`src/rtl/pong_sequencer.sv`:
```
// Game-level controller for the 8x8 pong field: ball, paddles, scores and game FSM.
// Define PONG_SPEEDUP_EN to shorten the tick period on every paddle bounce.
module pong_sequencer #(
   parameter logic [15:0] TICK_DIV   = 16'd50000,
   parameter logic [3:0]  MAX_SCORE  = 4'd9
`ifdef PONG_SPEEDUP_EN
   ,
   parameter logic [15:0] SPEED_STEP = 16'd2000,
   parameter logic [15:0] MIN_DIV    = 16'd10000
`endif
) (
   input  logic       clk,
   input  logic       rst,
   input  logic       start,
   input  logic       top_left,
   input  logic       top_right,
   input  logic       bot_left,
   input  logic       bot_right,
   output logic [2:0] ball_x,
   output logic [2:0] ball_y,
   output logic [2:0] paddle_top,
   output logic [2:0] paddle_bot,
   output logic [3:0] score_top,
   output logic [3:0] score_bot,
   output logic [1:0] game_state,
   output logic       point,
   output logic       endgame
);

   localparam int unsigned POS_W   = 3;
   localparam int unsigned SCORE_W = 4;
   localparam int unsigned CNT_W   = 16;

   localparam logic [POS_W-1:0] CENTER  = POS_W'(3);
   localparam logic [POS_W-1:0] POS_MAX = POS_W'(7);
   localparam logic [POS_W-1:0] PAD_MAX = POS_W'(6);

   typedef enum logic [1:0] {
      ST_IDLE  = 2'd0,
      ST_SERVE = 2'd1,
      ST_RUN   = 2'd2,
      ST_OVER  = 2'd3
   } state_t;

   state_t               state_q, state_d;
   logic [POS_W-1:0]     ball_x_q, ball_x_d;
   logic [POS_W-1:0]     ball_y_q, ball_y_d;
   logic                 dx_neg_q, dx_neg_d;
   logic                 dy_neg_q, dy_neg_d;
   logic [POS_W-1:0]     paddle_top_q, paddle_top_d;
   logic [POS_W-1:0]     paddle_bot_q, paddle_bot_d;
   logic [SCORE_W-1:0]   score_top_q, score_top_d;
   logic [SCORE_W-1:0]   score_bot_q, score_bot_d;
   logic                 point_q, point_d;
   logic                 endgame_q, endgame_d;
   logic [CNT_W-1:0]     cnt_q, cnt_d;
   logic [CNT_W-1:0]     period_c;

   logic                 step_c;
   logic                 next_dx_neg_c;
   logic                 top_hit_c;
   logic                 bot_hit_c;
   logic [SCORE_W-1:0]   score_top_inc_c;
   logic [SCORE_W-1:0]   score_bot_inc_c;

   // Saturating paddle move; opposing pulses in the same cycle cancel.
   function automatic logic [POS_W-1:0] paddle_next(input logic [POS_W-1:0] p,
                                                    input logic            l,
                                                    input logic            r);
      logic [POS_W-1:0] n;
      n = p;
      if (l && !r && (p != POS_W'(0)))
         n = p - POS_W'(1);
      else if (r && !l && (p < PAD_MAX))
         n = p + POS_W'(1);
      return n;
   endfunction

   function automatic logic covers(input logic [POS_W-1:0] x, input logic [POS_W-1:0] p);
      return (x == p) || (x == (p + POS_W'(1)));
   endfunction

`ifdef PONG_SPEEDUP_EN
   logic [CNT_W-1:0] period_q, period_d;

   function automatic logic [CNT_W-1:0] sped_up(input logic [CNT_W-1:0] p);
      return ((p - MIN_DIV) >= SPEED_STEP) ? (p - SPEED_STEP) : MIN_DIV;
   endfunction

   assign period_c = period_q;
`else
   assign period_c = TICK_DIV;
`endif

   assign step_c          = (cnt_q == (period_c - CNT_W'(1)));
   assign next_dx_neg_c   = (ball_x_q == POS_MAX) ? 1'b1 :
                            (ball_x_q == POS_W'(0)) ? 1'b0 : dx_neg_q;
   assign top_hit_c       = covers(ball_x_q, paddle_top_q);
   assign bot_hit_c       = covers(ball_x_q, paddle_bot_q);
   assign score_top_inc_c = (score_top_q < MAX_SCORE) ? (score_top_q + SCORE_W'(1)) : score_top_q;
   assign score_bot_inc_c = (score_bot_q < MAX_SCORE) ? (score_bot_q + SCORE_W'(1)) : score_bot_q;

   always_ff @(posedge clk) begin
      if (rst) begin
         state_q      <= ST_IDLE;
         ball_x_q     <= CENTER;
         ball_y_q     <= CENTER;
         dx_neg_q     <= 1'b0;
         dy_neg_q     <= 1'b0;
         paddle_top_q <= CENTER;
         paddle_bot_q <= CENTER;
         score_top_q  <= '0;
         score_bot_q  <= '0;
         point_q      <= 1'b0;
         endgame_q    <= 1'b0;
         cnt_q        <= '0;
`ifdef PONG_SPEEDUP_EN
         period_q     <= TICK_DIV;
`endif
      end else begin
         state_q      <= state_d;
         ball_x_q     <= ball_x_d;
         ball_y_q     <= ball_y_d;
         dx_neg_q     <= dx_neg_d;
         dy_neg_q     <= dy_neg_d;
         paddle_top_q <= paddle_top_d;
         paddle_bot_q <= paddle_bot_d;
         score_top_q  <= score_top_d;
         score_bot_q  <= score_bot_d;
         point_q      <= point_d;
         endgame_q    <= endgame_d;
         cnt_q        <= cnt_d;
`ifdef PONG_SPEEDUP_EN
         period_q     <= period_d;
`endif
      end
   end

   // Next-state and datapath; serve_entry centralises the ball/counter reload.
   always_comb begin
      logic serve_entry;
      logic serve_dy_neg;

      state_d      = state_q;
      ball_x_d     = ball_x_q;
      ball_y_d     = ball_y_q;
      dx_neg_d     = dx_neg_q;
      dy_neg_d     = dy_neg_q;
      score_top_d  = score_top_q;
      score_bot_d  = score_bot_q;
      point_d      = 1'b0;
      cnt_d        = step_c ? '0 : (cnt_q + CNT_W'(1));
      paddle_top_d = paddle_next(paddle_top_q, top_left, top_right);
      paddle_bot_d = paddle_next(paddle_bot_q, bot_left, bot_right);
      serve_entry  = 1'b0;
      serve_dy_neg = 1'b0;
`ifdef PONG_SPEEDUP_EN
      period_d     = period_q;
`endif

      case (state_q)
         ST_IDLE, ST_OVER: begin
            if (start) begin
               state_d     = ST_SERVE;
               score_top_d = '0;
               score_bot_d = '0;
               serve_entry = 1'b1;
            end
         end
         ST_SERVE: begin
            if (step_c)
               state_d = ST_RUN;
         end
         ST_RUN: begin
            if (ball_y_q == POS_W'(0)) begin
               point_d      = 1'b1;
               score_bot_d  = score_bot_inc_c;
               state_d      = (score_bot_inc_c == MAX_SCORE) ? ST_OVER : ST_SERVE;
               serve_entry  = (score_bot_inc_c != MAX_SCORE);
               serve_dy_neg = 1'b1;
            end else if (ball_y_q == POS_MAX) begin
               point_d      = 1'b1;
               score_top_d  = score_top_inc_c;
               state_d      = (score_top_inc_c == MAX_SCORE) ? ST_OVER : ST_SERVE;
               serve_entry  = (score_top_inc_c != MAX_SCORE);
               serve_dy_neg = 1'b0;
            end else if (step_c) begin
               dx_neg_d = next_dx_neg_c;
               ball_x_d = next_dx_neg_c ? (ball_x_q - POS_W'(1)) : (ball_x_q + POS_W'(1));
               if ((ball_y_q == POS_W'(1)) && dy_neg_q) begin
                  if (top_hit_c) begin
                     dy_neg_d = 1'b0;
                     ball_y_d = POS_W'(2);
`ifdef PONG_SPEEDUP_EN
                     period_d = sped_up(period_q);
`endif
                  end else begin
                     ball_y_d = POS_W'(0);
                  end
               end else if ((ball_y_q == PAD_MAX) && !dy_neg_q) begin
                  if (bot_hit_c) begin
                     dy_neg_d = 1'b1;
                     ball_y_d = POS_W'(5);
`ifdef PONG_SPEEDUP_EN
                     period_d = sped_up(period_q);
`endif
                  end else begin
                     ball_y_d = POS_MAX;
                  end
               end else begin
                  ball_y_d = dy_neg_q ? (ball_y_q - POS_W'(1)) : (ball_y_q + POS_W'(1));
               end
            end
         end
         default: state_d = ST_IDLE;
      endcase

      if (serve_entry) begin
         ball_x_d = CENTER;
         ball_y_d = CENTER;
         dy_neg_d = serve_dy_neg;
         cnt_d    = '0;
`ifdef PONG_SPEEDUP_EN
         period_d = TICK_DIV;
`endif
      end

      endgame_d = (state_d == ST_OVER);
   end

   assign ball_x     = ball_x_q;
   assign ball_y     = ball_y_q;
   assign paddle_top = paddle_top_q;
   assign paddle_bot = paddle_bot_q;
   assign score_top  = score_top_q;
   assign score_bot  = score_bot_q;
   assign game_state = state_q;
   assign point      = point_q;
   assign endgame    = endgame_q;

endmodule
```
`config.mk`:
```
export PLATFORM = asap7
export DESIGN_NAME = pong_sequencer
export DESIGN_NICKNAME = d
export VERILOG_FILES = /design/src/rtl/pong_sequencer.sv
export SDC_FILE = /design/constraint.sdc
export NUM_CORES = 1
export LEC_CHECK = 0
export ABC_AREA = 0
export BUFFER_PORTS_ARGS = -buffer_cell BUFx4_ASAP7_75t_R
export CORE_UTILIZATION = 53
export CORNER = BC
export CTS_CLUSTER_DIAMETER = 50
export CTS_CLUSTER_SIZE = 10
export DETAILED_ROUTE_END_ITERATION = 7
export GPL_ROUTABILITY_DRIVEN = 0
export PLACE_DENSITY = 0.87
export SLEW_MARGIN = 20
export SYNTH_ARGS = -nofsm -noshare
export SYNTH_HDL_FRONTEND = slang
export SYNTH_SLANG_ARGS = --single-unit
```
`constraint.sdc`:
```
# times in ps, capacitances in fF
create_clock -name clk -period 210 [get_ports clk]
set_input_delay 31.5 -clock clk [delete_from_list [all_inputs] [get_ports clk]]
set_output_delay 31.5 -clock clk [all_outputs]
set_load 0.5 [all_outputs]
```
==> results of run 1 <==
repair_timing:
action,in CTS,in global routing
setup endpoints to repair,0,16
setup buffers,0,1
resized for setup,0,2
per-layer routing:
metal  up-vias  global-route usage  wire length [um]
M6           0                   0                 0
M4          28              0.0168                46
M5           0              0.0234                19
M2        1423               0.157               225
M7           -                   0                 0
M1        1116                   -                 -
M3         141               0.151               314
final timing paths:
check,slack (ps),cells past startpoint,to
max reg2reg,5,6,ball_y[1]
min,5,2,dx_neg_q
max,5,6,ball_y[1]
min reg2reg,40,1,score_top[3]
cell type report:
type	instances	area, um^2
clock buffers	7	1.04
clock inverters	1	0.102
fillers	326	22.1
inverters	32	1.44
multi-input cells	202	21.0
flip-flops and latches	42	12.3
well taps	60	1.75
repair buffers	72	6.79
state kept, by name (all words and copies together), names as in the netlist:
name        cells
endgame         1
score_top       4
score_bot       4
paddle_bot      3
ball_x          3
paddle_top      3
cnt_q          16
point           1
dy_neg_q        1
game_state      2
ball_y          3
dx_neg_q        1
power breakdown:
part	internal [mW]	switching [mW]
Clock	0.133	0.110
Combinational	0.0683	0.0533
Sequential	0.312	0.0109
critical path, cell delays in order, from the launching register on:
cell and delay [ps]:
DFFHQNx1_ASAP7_75t_R 52, XNOR2x1_ASAP7_75t_R 20, OR5x1_ASAP7_75t_R 32, OA211x2_ASAP7_75t_R 30, OR5x1_ASAP7_75t_R 32, AND3x1_ASAP7_75t_R 13, OR4x1_ASAP7_75t_R 25
stage by stage:
stage          cell area [um^2]  hold WS (ps)  setup slack, ps  TNS [ps]
2_1_floorplan              36.2          37.5            -23.4     -23.4
3_3_place_gp               43.1          38.5             4.34         0
3_5_place_dp               43.1          39.0             2.68         0
4_1_cts                    44.3          4.49             3.44         0
5_1_grt                    44.4          3.70          -0.0589   -0.0589
6_report                   44.4          4.55             4.83         0
placed cells by master, fill, tap and decap left out, types with 5 or more instances in the layout:
cell                   n
AOI21x1_ASAP7_75t_R    9
XNOR2x2_ASAP7_75t_R    9
XOR2x2_ASAP7_75t_R     6
AND3x1_ASAP7_75t_R    34
BUFx3_ASAP7_75t_R     41
OAI21x1_ASAP7_75t_R    8
INVx1_ASAP7_75t_R     29
OA21x2_ASAP7_75t_R    14
DFFHQNx1_ASAP7_75t_R  41
OR3x1_ASAP7_75t_R     18
OR2x2_ASAP7_75t_R     10
AO21x1_ASAP7_75t_R    14
NOR2x1_ASAP7_75t_R    10
BUFx2_ASAP7_75t_R      5
BUFx4_ASAP7_75t_R     30
NAND2x1_ASAP7_75t_R   24
OA211x2_ASAP7_75t_R    5
OR4x1_ASAP7_75t_R      8
AND2x2_ASAP7_75t_R     9
synthesized netlist by cell type (all sizes together), types with 2 or more instances:
cell type   n
AND2       10
AND3       34
AND4        4
AND5        2
AO21       14
AOI21       9
BUF        18
DFFHQN     42
INV        32
MAJ         2
NAND2      24
NAND3       2
NOR2       11
NOR3        2
OA21       14
OA211       5
OAI21       8
OR2        10
OR3        19
OR4         8
OR5         3
XNOR2      10
XOR2        6
cell families (layout without fill, tap and decap cells):
logic type / after synthesis / count (layout) / share of synthesized area
XOR/XNOR: 16 / 16 / 0.0713
flip-flops: 42 / 42 / 0.338
AO/OA/AOI/OAI: 55 / 55 / 0.169
adder cells (fa/ha/maj): 2 / 2 / 0.00725
AND/OR/NAND/NOR: 129 / 129 / 0.332
buffers and inverters: 50 / 112 / 0.0822
==> summary.md, run 1 <==
- **Worst-Margin Slew** 47.4 ps
- **worst hold path class** input port to register
- **CP Launch Type** register
- **number of endpoints with negative hold slack in the final report** 0
- **average size of a mapped cell** 0.123 um^2
- **total die area** 105 um^2
- **Final Slew Violations** 0
- **port buffer count** 30
- **number of DRC markers after the initial detailed-route iteration** 58
- **worst-case headroom to the max-slew limit** 0.852
- **global route total overflow** 0
- **count of TritonRoute iterations in the first routing pass** 4
- **post-cts hold buffer count** 0
- **total DRC errors in the routed layout** 0
- **number of cell rows** 30
- **total power per unit cell area** 15500 nW/um^2
- **Yosys cell types** 36
- **later-pin clock latency in the skew report** 42 ps
- **top area cells in the synthesized netlist** DFFHQNx1_ASAP7_75t_R (34%), AND3x1_ASAP7_75t_R (8.2%), NAND2x1_ASAP7_75t_R (5.8%)
- **antenna-violating nets left** 0
- **clock buffer depth** 2
- **Post-Syn Area** 36.2 um^2
- **Clk pin slew, worst setup/hold paths** 30 ps
- **clock net sink count** 42
- **CTS tree** built
- **fraction of final layout cells with drive strength greater than 1** 0.407
- **worst flop-to-flop path startpoint** ball_x[2]
- **highest clock rate** 4.87 GHz
- **reported leakage power** 32.3 nW
- **start point of the worst hold path** rst
- **post-synthesis register bit count** 42
- **routed vias** 2708
- **Diodes inserted** 0
- **shortest period the worst path allows** 205 ps
- **nets@finish** 362
- **run status** finished, final reports clean
- **number of maximum-capacitance violations** 0
- **half-perimeter wire length after detailed placement** 484 um
- **core area** 66.5 um^2
- **via count of the first global-routing pass** 2561
- **Critical Path Sink Type** register
- **IO Count** 31
- **part of the Yosys area used for sequential elements** 0.338
- **Synthesized Nets** 301
- **number of cells after detailed placement** 407
- **Synth Instances** 294
- **yosys synthesis warning count** 1
- **overall routed net length** 606 um
- **Final Instance Count excl. Fillers** 416
- **top flip-flop cell by instance count after synthesis** DFFHQNx1_ASAP7_75t_R
- **wire length per cell** 1.46 um
- **setup repair after global routing missed its margin** true
- **Crit path arrival time** 246 ps
- **leading area contributor after synthesis** DFFHQNx1_ASAP7_75t_R
- **Setup Viol. Count Final** 0
- **Max FO, Critical Path** 3
- **first-pass GRT wire length** 1.05 mm
- **proportion of netlist area held by the largest area contributor** 0.338
- **worst clock skew** 4.02 ps
- **synthesis-to-layout area growth** 22.6%
- **period utilisation layout** 0.977
- **largest net degree at the start of global routing** 17
- **horizontal die dimension** 10.3 um
- **Setup Crit Path Kind** register to register
- **H-tree lvl count** 2
- **effective utilization at floorplan** 0.545
- **asr flop ratio synth** 0
- **Root Buffer** BUFx2_ASAP7_75t_R
- **total power draw** 687 uW
- **via density per instance** 6.51
- **Global Route Usage Sum** 0.0722
- **post-route core utilization** 0.668
- **Die H** 10.3 um
- **Critical Path Start** ball_x[2]
- **worst supply voltage drop on vdd** 4.00 mV
- **required time of the worst setup path** 250 ps
- **TritonCTS buffer count** 5
Power figures use the tool's default switching activity.
==> run 2: changes to the inputs <==
--- a/config.mk
+++ b/config.mk
@@ -7,7 +7,9 @@
 export LEC_CHECK = 0
 export ABC_AREA = 0
 export BUFFER_PORTS_ARGS = -buffer_cell BUFx4_ASAP7_75t_R
-export CORE_UTILIZATION = 53
+export CELL_PAD_IN_SITES_DETAIL_PLACEMENT = 1
+export CELL_PAD_IN_SITES_GLOBAL_PLACEMENT = 1
+export CORE_UTILIZATION = 42
 export CORNER = BC
 export CTS_CLUSTER_DIAMETER = 50
 export CTS_CLUSTER_SIZE = 10
==> run 2 against run 1 <==
  * Global-route usage fell by 0.11 points
  * Sequential share of layout area decreased by 0.054 points
  * Sequential cell count is the same
  * Critical path type unchanged
  * Register-to-register slack got worse by 3 ps
  * Cell count up 1.9%
  * Clock power fell by 12%
  * First-iteration DRC count is 31% lower
  * Largest cell class unchanged
  * Critical path depth is the same
==> summary.md, run 2 (same netlist as run 1, synthesis figures left out) <==
- **Diodes inserted** 0
- **part of the total power dissipated in the clock network** 0.323
- **Worst-Margin Slew** 50.6 ps
- **Setup Crit Path Kind** register to register
- **H-tree lvl count** 2
- **hold slack final** 3.84 ps
- **Root Buffer** BUFx2_ASAP7_75t_R
- **number of flip-flops under the largest register name** 16
- **worst clock skew** 3.82 ps
- **Global Route Usage Sum** 0.0711
- **final instance area** 44.5 um^2
- **part of the power in combinational logic** 0.187
- **first-pass GRT wire length** 1.19 mm
- **switching part of the total power** 0.264
- **horizontal die dimension** 11.3 um
- **sequential power share** 0.489
- **worst hold path class** input port to register
- **run status** finished, final reports clean
- **CTS tree** built
- **antenna-violating nets left** 0
- **period utilisation layout** 0.991
- **via count of the first global-routing pass** 2762
- **post-route core utilization** 0.525
- **half-perimeter wire length after detailed placement** 561 um
- **shortest period the worst path allows** 208 ps
- **later-pin clock latency in the skew report** 42 ps
- **number of endpoints with negative hold slack in the final report** 0
- **fill count** 622
- **required time of the worst setup path** 244 ps
- **core area** 84.8 um^2
- **Critical Path Sink Type** register
- **CP Launch Type** register
- **Die H** 11.3 um
- **largest net degree at the start of global routing** 17
- **most common cell after layout, fill and taps aside** DFFHQNx1_ASAP7_75t_R
- **leading cell types in the layout, fill and taps excluded** DFFHQNx1_ASAP7_75t_R (41), BUFx3_ASAP7_75t_R (40), AND3x1_ASAP7_75t_R (34), BUFx4_ASAP7_75t_R (30), INVx1_ASAP7_75t_R (29)
- **Max FO, Critical Path** 3
- **worst-case headroom to the max-slew limit** 0.842
- **clock net sink count** 42
- **Final Slew Violations** 0
- **IO Count** 31
- **TritonCTS buffer count** 5
- **register with the most flip-flops** cnt_q
- **highest clock rate** 4.80 GHz
- **global route total overflow** 0
- **Final WS setup** 1.84 ps
- **Placed Area** 43.4 um^2
- **internal power component** 485 uW
- **overall routed net length** 698 um
- **Final Instance Count excl. Fillers** 424
- **via density per instance** 6.41
- **worst supply voltage drop on vdd** 4.89 mV
- **total die area** 127 um^2
- **Crit path arrival time** 242 ps
- **wire length per cell** 1.65 um
- **Clk pin slew, worst setup/hold paths** 31 ps
- **effective utilization at floorplan** 0.427
- **setup repair after global routing missed its margin** true
- **number of maximum-capacitance violations** 0
- **number of DRC markers after the initial detailed-route iteration** 40
- **Setup Viol. Count Final** 0
- **routed vias** 2717
- **clock buffer depth** 2
- **reported leakage power** 32.3 nW
- **number of cell rows** 34
- **count of TritonRoute iterations in the first routing pass** 3
- **Switching Power** 173 uW
- **number of cells after detailed placement** 415
- **post-cts hold buffer count** 0
- **synthesis-to-layout area growth** 22.8%
- **fraction of final layout cells with drive strength greater than 1** 0.404
- **total power draw** 658 uW
- **Post-Place Worst Slack** -0.877 ps
- **total power per unit cell area** 14800 nW/um^2
- **nets@finish** 362
- **total DRC errors in the routed layout** 0
- **port buffer count** 30
- **sum of negative setup slack** 0 ps
-- run 2: power groups by stage --
stage | clock, mW | combinational [mW] | sequential [mW]
after floorplan | 0 | 0.0954 | 0.328
after global placement | 0 | 0.121 | 0.334
after detailed placement | 0 | 0.123 | 0.334
after CTS | 0.212 | 0.123 | 0.322
after global routing | 0.220 | 0.129 | 0.323
final | 0.213 | 0.123 | 0.322
-- run 2: path summary, 6_finish.rpt --
kind | from | end | slack (ps) | depth (start not counted)
worst max-delay path | cnt_q[3] | cnt_q[15] | 2 | 6
worst min-delay path | rst | dx_neg_q | 4 | 2
worst max register to register | cnt_q[3] | cnt_q[15] | 2 | 6
worst min register to register | score_top[3] | score_top[3] | 41 | 1
-- run 2: cell type report --
class                   count  area, um^2  area share
clock buffers               7       0.875      0.0197
clock inverters             1      0.0729     0.00164
inverters                  32        1.44      0.0325
multi-input cells         202        21.0       0.472
flip-flops and latches     42        12.3       0.276
well taps                  68        1.98      0.0446
repair buffers             72        6.85       0.154
-- run 2: per-layer routing --
metal / share of wire / wire length, um / GRT usage
M2: 0.39 / 273 / 0.150
M3: 0.52 / 366 / 0.155
M4: 0.054 / 38 / 0.0194
M5: 0.030 / 21 / 0.0174
M6: 0 / 0 / 0
M7: 0 / 0 / 0
-- run 2: repair_timing --
action,4_1_cts,5_1_grt
resized for setup,0,1
setup endpoints to repair,0,2
setup buffers,0,1
-- run 2: critical path: stages, from the launching register on --
cell	delay, ps
DFFHQNx1_ASAP7_75t_R	45
OR5x1_ASAP7_75t_R	36
OR4x1_ASAP7_75t_R	30
OR3x2_ASAP7_75t_R	25
OR3x1_ASAP7_75t_R	24
XOR2x2_ASAP7_75t_R	26
AND2x4_ASAP7_75t_R	13
==> run 3: changes to the inputs <==
--- a/config.mk
+++ b/config.mk
@@ -9,14 +9,15 @@
 export BUFFER_PORTS_ARGS = -buffer_cell BUFx4_ASAP7_75t_R
 export CELL_PAD_IN_SITES_DETAIL_PLACEMENT = 1
 export CELL_PAD_IN_SITES_GLOBAL_PLACEMENT = 1
+export CORE_ASPECT_RATIO = 1.5
 export CORE_UTILIZATION = 42
 export CORNER = BC
 export CTS_CLUSTER_DIAMETER = 50
 export CTS_CLUSTER_SIZE = 10
 export DETAILED_ROUTE_END_ITERATION = 7
 export GPL_ROUTABILITY_DRIVEN = 0
+export GPL_TIMING_DRIVEN = 0
 export PLACE_DENSITY = 0.87
-export SLEW_MARGIN = 20
 export SYNTH_ARGS = -nofsm -noshare
 export SYNTH_HDL_FRONTEND = slang
 export SYNTH_SLANG_ARGS = --single-unit
==> run 3 against run 2 <==
  * Total power is 6.0% lower
  * Largest cell class unchanged
  * Critical endpoint unchanged
  * The run now ends with negative setup slack unresolved
  * Final area is 1.1% lower
  * Routed wire length shrank 1.7%
  * Clock-buffer cell count is the same
  * Core utilization up 0.44 points
  * Worst setup slack got worse by 3.7 ps
==> summary.md, run 3 (same netlist as run 1, synthesis figures left out) <==
- **run status** finished, violations left
- **violated checks** negative setup slack
- **M3 wirelength from detailed routing** 372 um
- **FF-to-FF path depth** 6
- **start point of the worst hold path** rst
- **clock buffer depth** 2
- **Setup Viol. Count Final** 1
- **total die area** 128 um^2
- **number of flip-flops under the largest register name** 16
- **port buffer count** 29
- **fill count** 599
- **nets@finish** 351
- **highest clock rate** 4.72 GHz
- **Switching Power** 167 uW
- **M2 wire length** 257 um
- **CTS tree** built
- **shortest period the worst path allows** 212 ps
- **later-pin clock latency in the skew report** 42 ps
- **Final WS setup** -1.83 ps
- **required time of the worst setup path** 247 ps
- **number of maximum-capacitance violations** 0
- **IO Count** 31
- **worst hold path class** input port to register
- **Die H** 13.4 um
- **Global Route Usage Sum** 0.0673
- **part of the total power dissipated in the clock network** 0.279
- **Setup Crit Path Kind** register to register
- **half-perimeter wire length after detailed placement** 510 um
- **period utilisation layout** 1.01
- **R2R Setup Slk** -2 ps
- **wire length per cell** 1.61 um
- **worst supply voltage drop on vdd** 4.52 mV
- **first-pass GRT wire length** 1.12 mm
- **reported leakage power** 30.8 nW
- **number of cell rows** 41
- **sum of negative setup slack** -1.83 ps
- **sequential power share** 0.511
- **H-tree lvl count** 2
- **routed vias** 2605
- **Diodes inserted** 0
- **antenna-violating nets left** 0
- **WHS Path Cells** 2
- **core area** 83.1 um^2
- **Max FO, Critical Path** 4
- **via count of the first global-routing pass** 2558
- **part of the power in combinational logic** 0.210
- **number of DRC markers after the initial detailed-route iteration** 18
- **Hold Path End** dx_neg_q
- **horizontal die dimension** 9.58 um
- **TritonCTS buffer count** 5
- **clock net sink count** 42
- **global route total overflow** 0
- **total power draw** 619 uW
- **CP Launch Type** register
- **terminus of the critical flop-to-flop path** cnt_q[15]
- **via density per instance** 6.10
- **synthesis-to-layout area growth** 21.4%
- **largest net degree at the start of global routing** 13
- **number of endpoints with negative hold slack in the final report** 0
- **count of TritonRoute iterations in the first routing pass** 4
- **total DRC errors in the routed layout** 0
- **total power per unit cell area** 14100 nW/um^2
- **hold slack final** 5.69 ps
- **Post-Place Worst Slack** -34.4 ps
- **overall routed net length** 686 um
- **post-cts hold buffer count** 0
- **setup repair after global routing missed its margin** true
- **routed wl M4** 38 um
- **worst clock skew** 2.78 ps
- **switching part of the total power** 0.269
- **Critical Path Sink Type** register
- **Worst-Margin Slew** 54.2 ps
- **most common cell after layout, fill and taps aside** DFFHQNx1_ASAP7_75t_R
- **Final Slew Violations** 0
- **register with the most flip-flops** cnt_q
- **fraction of final layout cells with drive strength greater than 1** 0.394
- **worst flop-to-flop path startpoint** cnt_q[3]
- **Root Buffer** BUFx4_ASAP7_75t_R
- **Crit path arrival time** 249 ps
- **worst-case headroom to the max-slew limit** 0.830
- **Clk pin slew, worst setup/hold paths** 19 ps
- **effective utilization at floorplan** 0.436
- **leading cell types in the layout, fill and taps excluded** DFFHQNx1_ASAP7_75t_R (40), AND3x1_ASAP7_75t_R (34), BUFx4_ASAP7_75t_R (34), INVx1_ASAP7_75t_R (28), NAND2x1_ASAP7_75t_R (24)
- **internal power component** 452 uW
[run 3: worst max-delay path, cell delays in order, from the launching register on]
cell,delay [ps]
DFFHQNx1_ASAP7_75t_R,44
OR5x1_ASAP7_75t_R,39
OR4x1_ASAP7_75t_R,31
OR3x2_ASAP7_75t_R,29
OR3x1_ASAP7_75t_R,24
XOR2x2_ASAP7_75t_R,26
AND2x4_ASAP7_75t_R,13
[run 3: how the worst max path moves through the flow]
| stage | from | end | cells after the start |
|---|---|---|---|
| global placement | cnt_q[1] | cnt_q[15] | 6 |
| global route | cnt_q[0] | cnt_q[15] | 6 |
| CTS | cnt_q[1] | cnt_q[15] | 6 |
| floorplan | cnt_q[1] | cnt_q[15] | 6 |
| finish | cnt_q[3] | cnt_q[15] | 6 |
| detailed placement | cnt_q[1] | cnt_q[15] | 6 |
[run 3: cell type report]
cell class / instances / area [um^2] / share of cell area
tap: 82 / 2.39 / 0.0544
clock buffer: 7 / 0.656 / 0.0149
timing repair buffer: 44 / 4.33 / 0.0985
sequential: 42 / 12.3 / 0.279
buffer: 17 / 1.78 / 0.0405
inverter: 32 / 1.46 / 0.0332
multi-input combinational: 202 / 21.0 / 0.478
clock inverter: 1 / 0.0729 / 0.00166
[run 3: repair_timing]
action                     CTS  global route
setup buffers                8             7
gates cloned                 0             0
gates resized for setup      8             6
setup endpoints to repair   17            21
pin swaps                    3             9
[run 3: routing by layer]
layer  part of all wire  vias up  GRT usage
M7                    0        -          0
M6                    0        0          0
M5                0.026        0     0.0218
M4                0.055       19     0.0242
M3                 0.54       71      0.149
M2                 0.37     1420      0.130
M1                    -     1095          -
[run 3: power by group through the flow]
stage	clock, mW	combinational [mW]	sequential [mW]
final	0.172	0.130	0.316
after global routing	0.186	0.135	0.316
after CTS	0.177	0.128	0.316
after detailed placement	0	0.121	0.329
after global placement	0	0.120	0.329
after floorplan	0	0.0954	0.328
[run 3: through the flow]
stage	std cells	area (um^2)	utilization
after floorplan	294	36.2	-
after global placement	405	41.6	0.500
after detailed placement	405	41.6	0.500
after CTS	421	43.3	0.521
after global routing	427	44.0	0.529
final	427	44.0	0.529
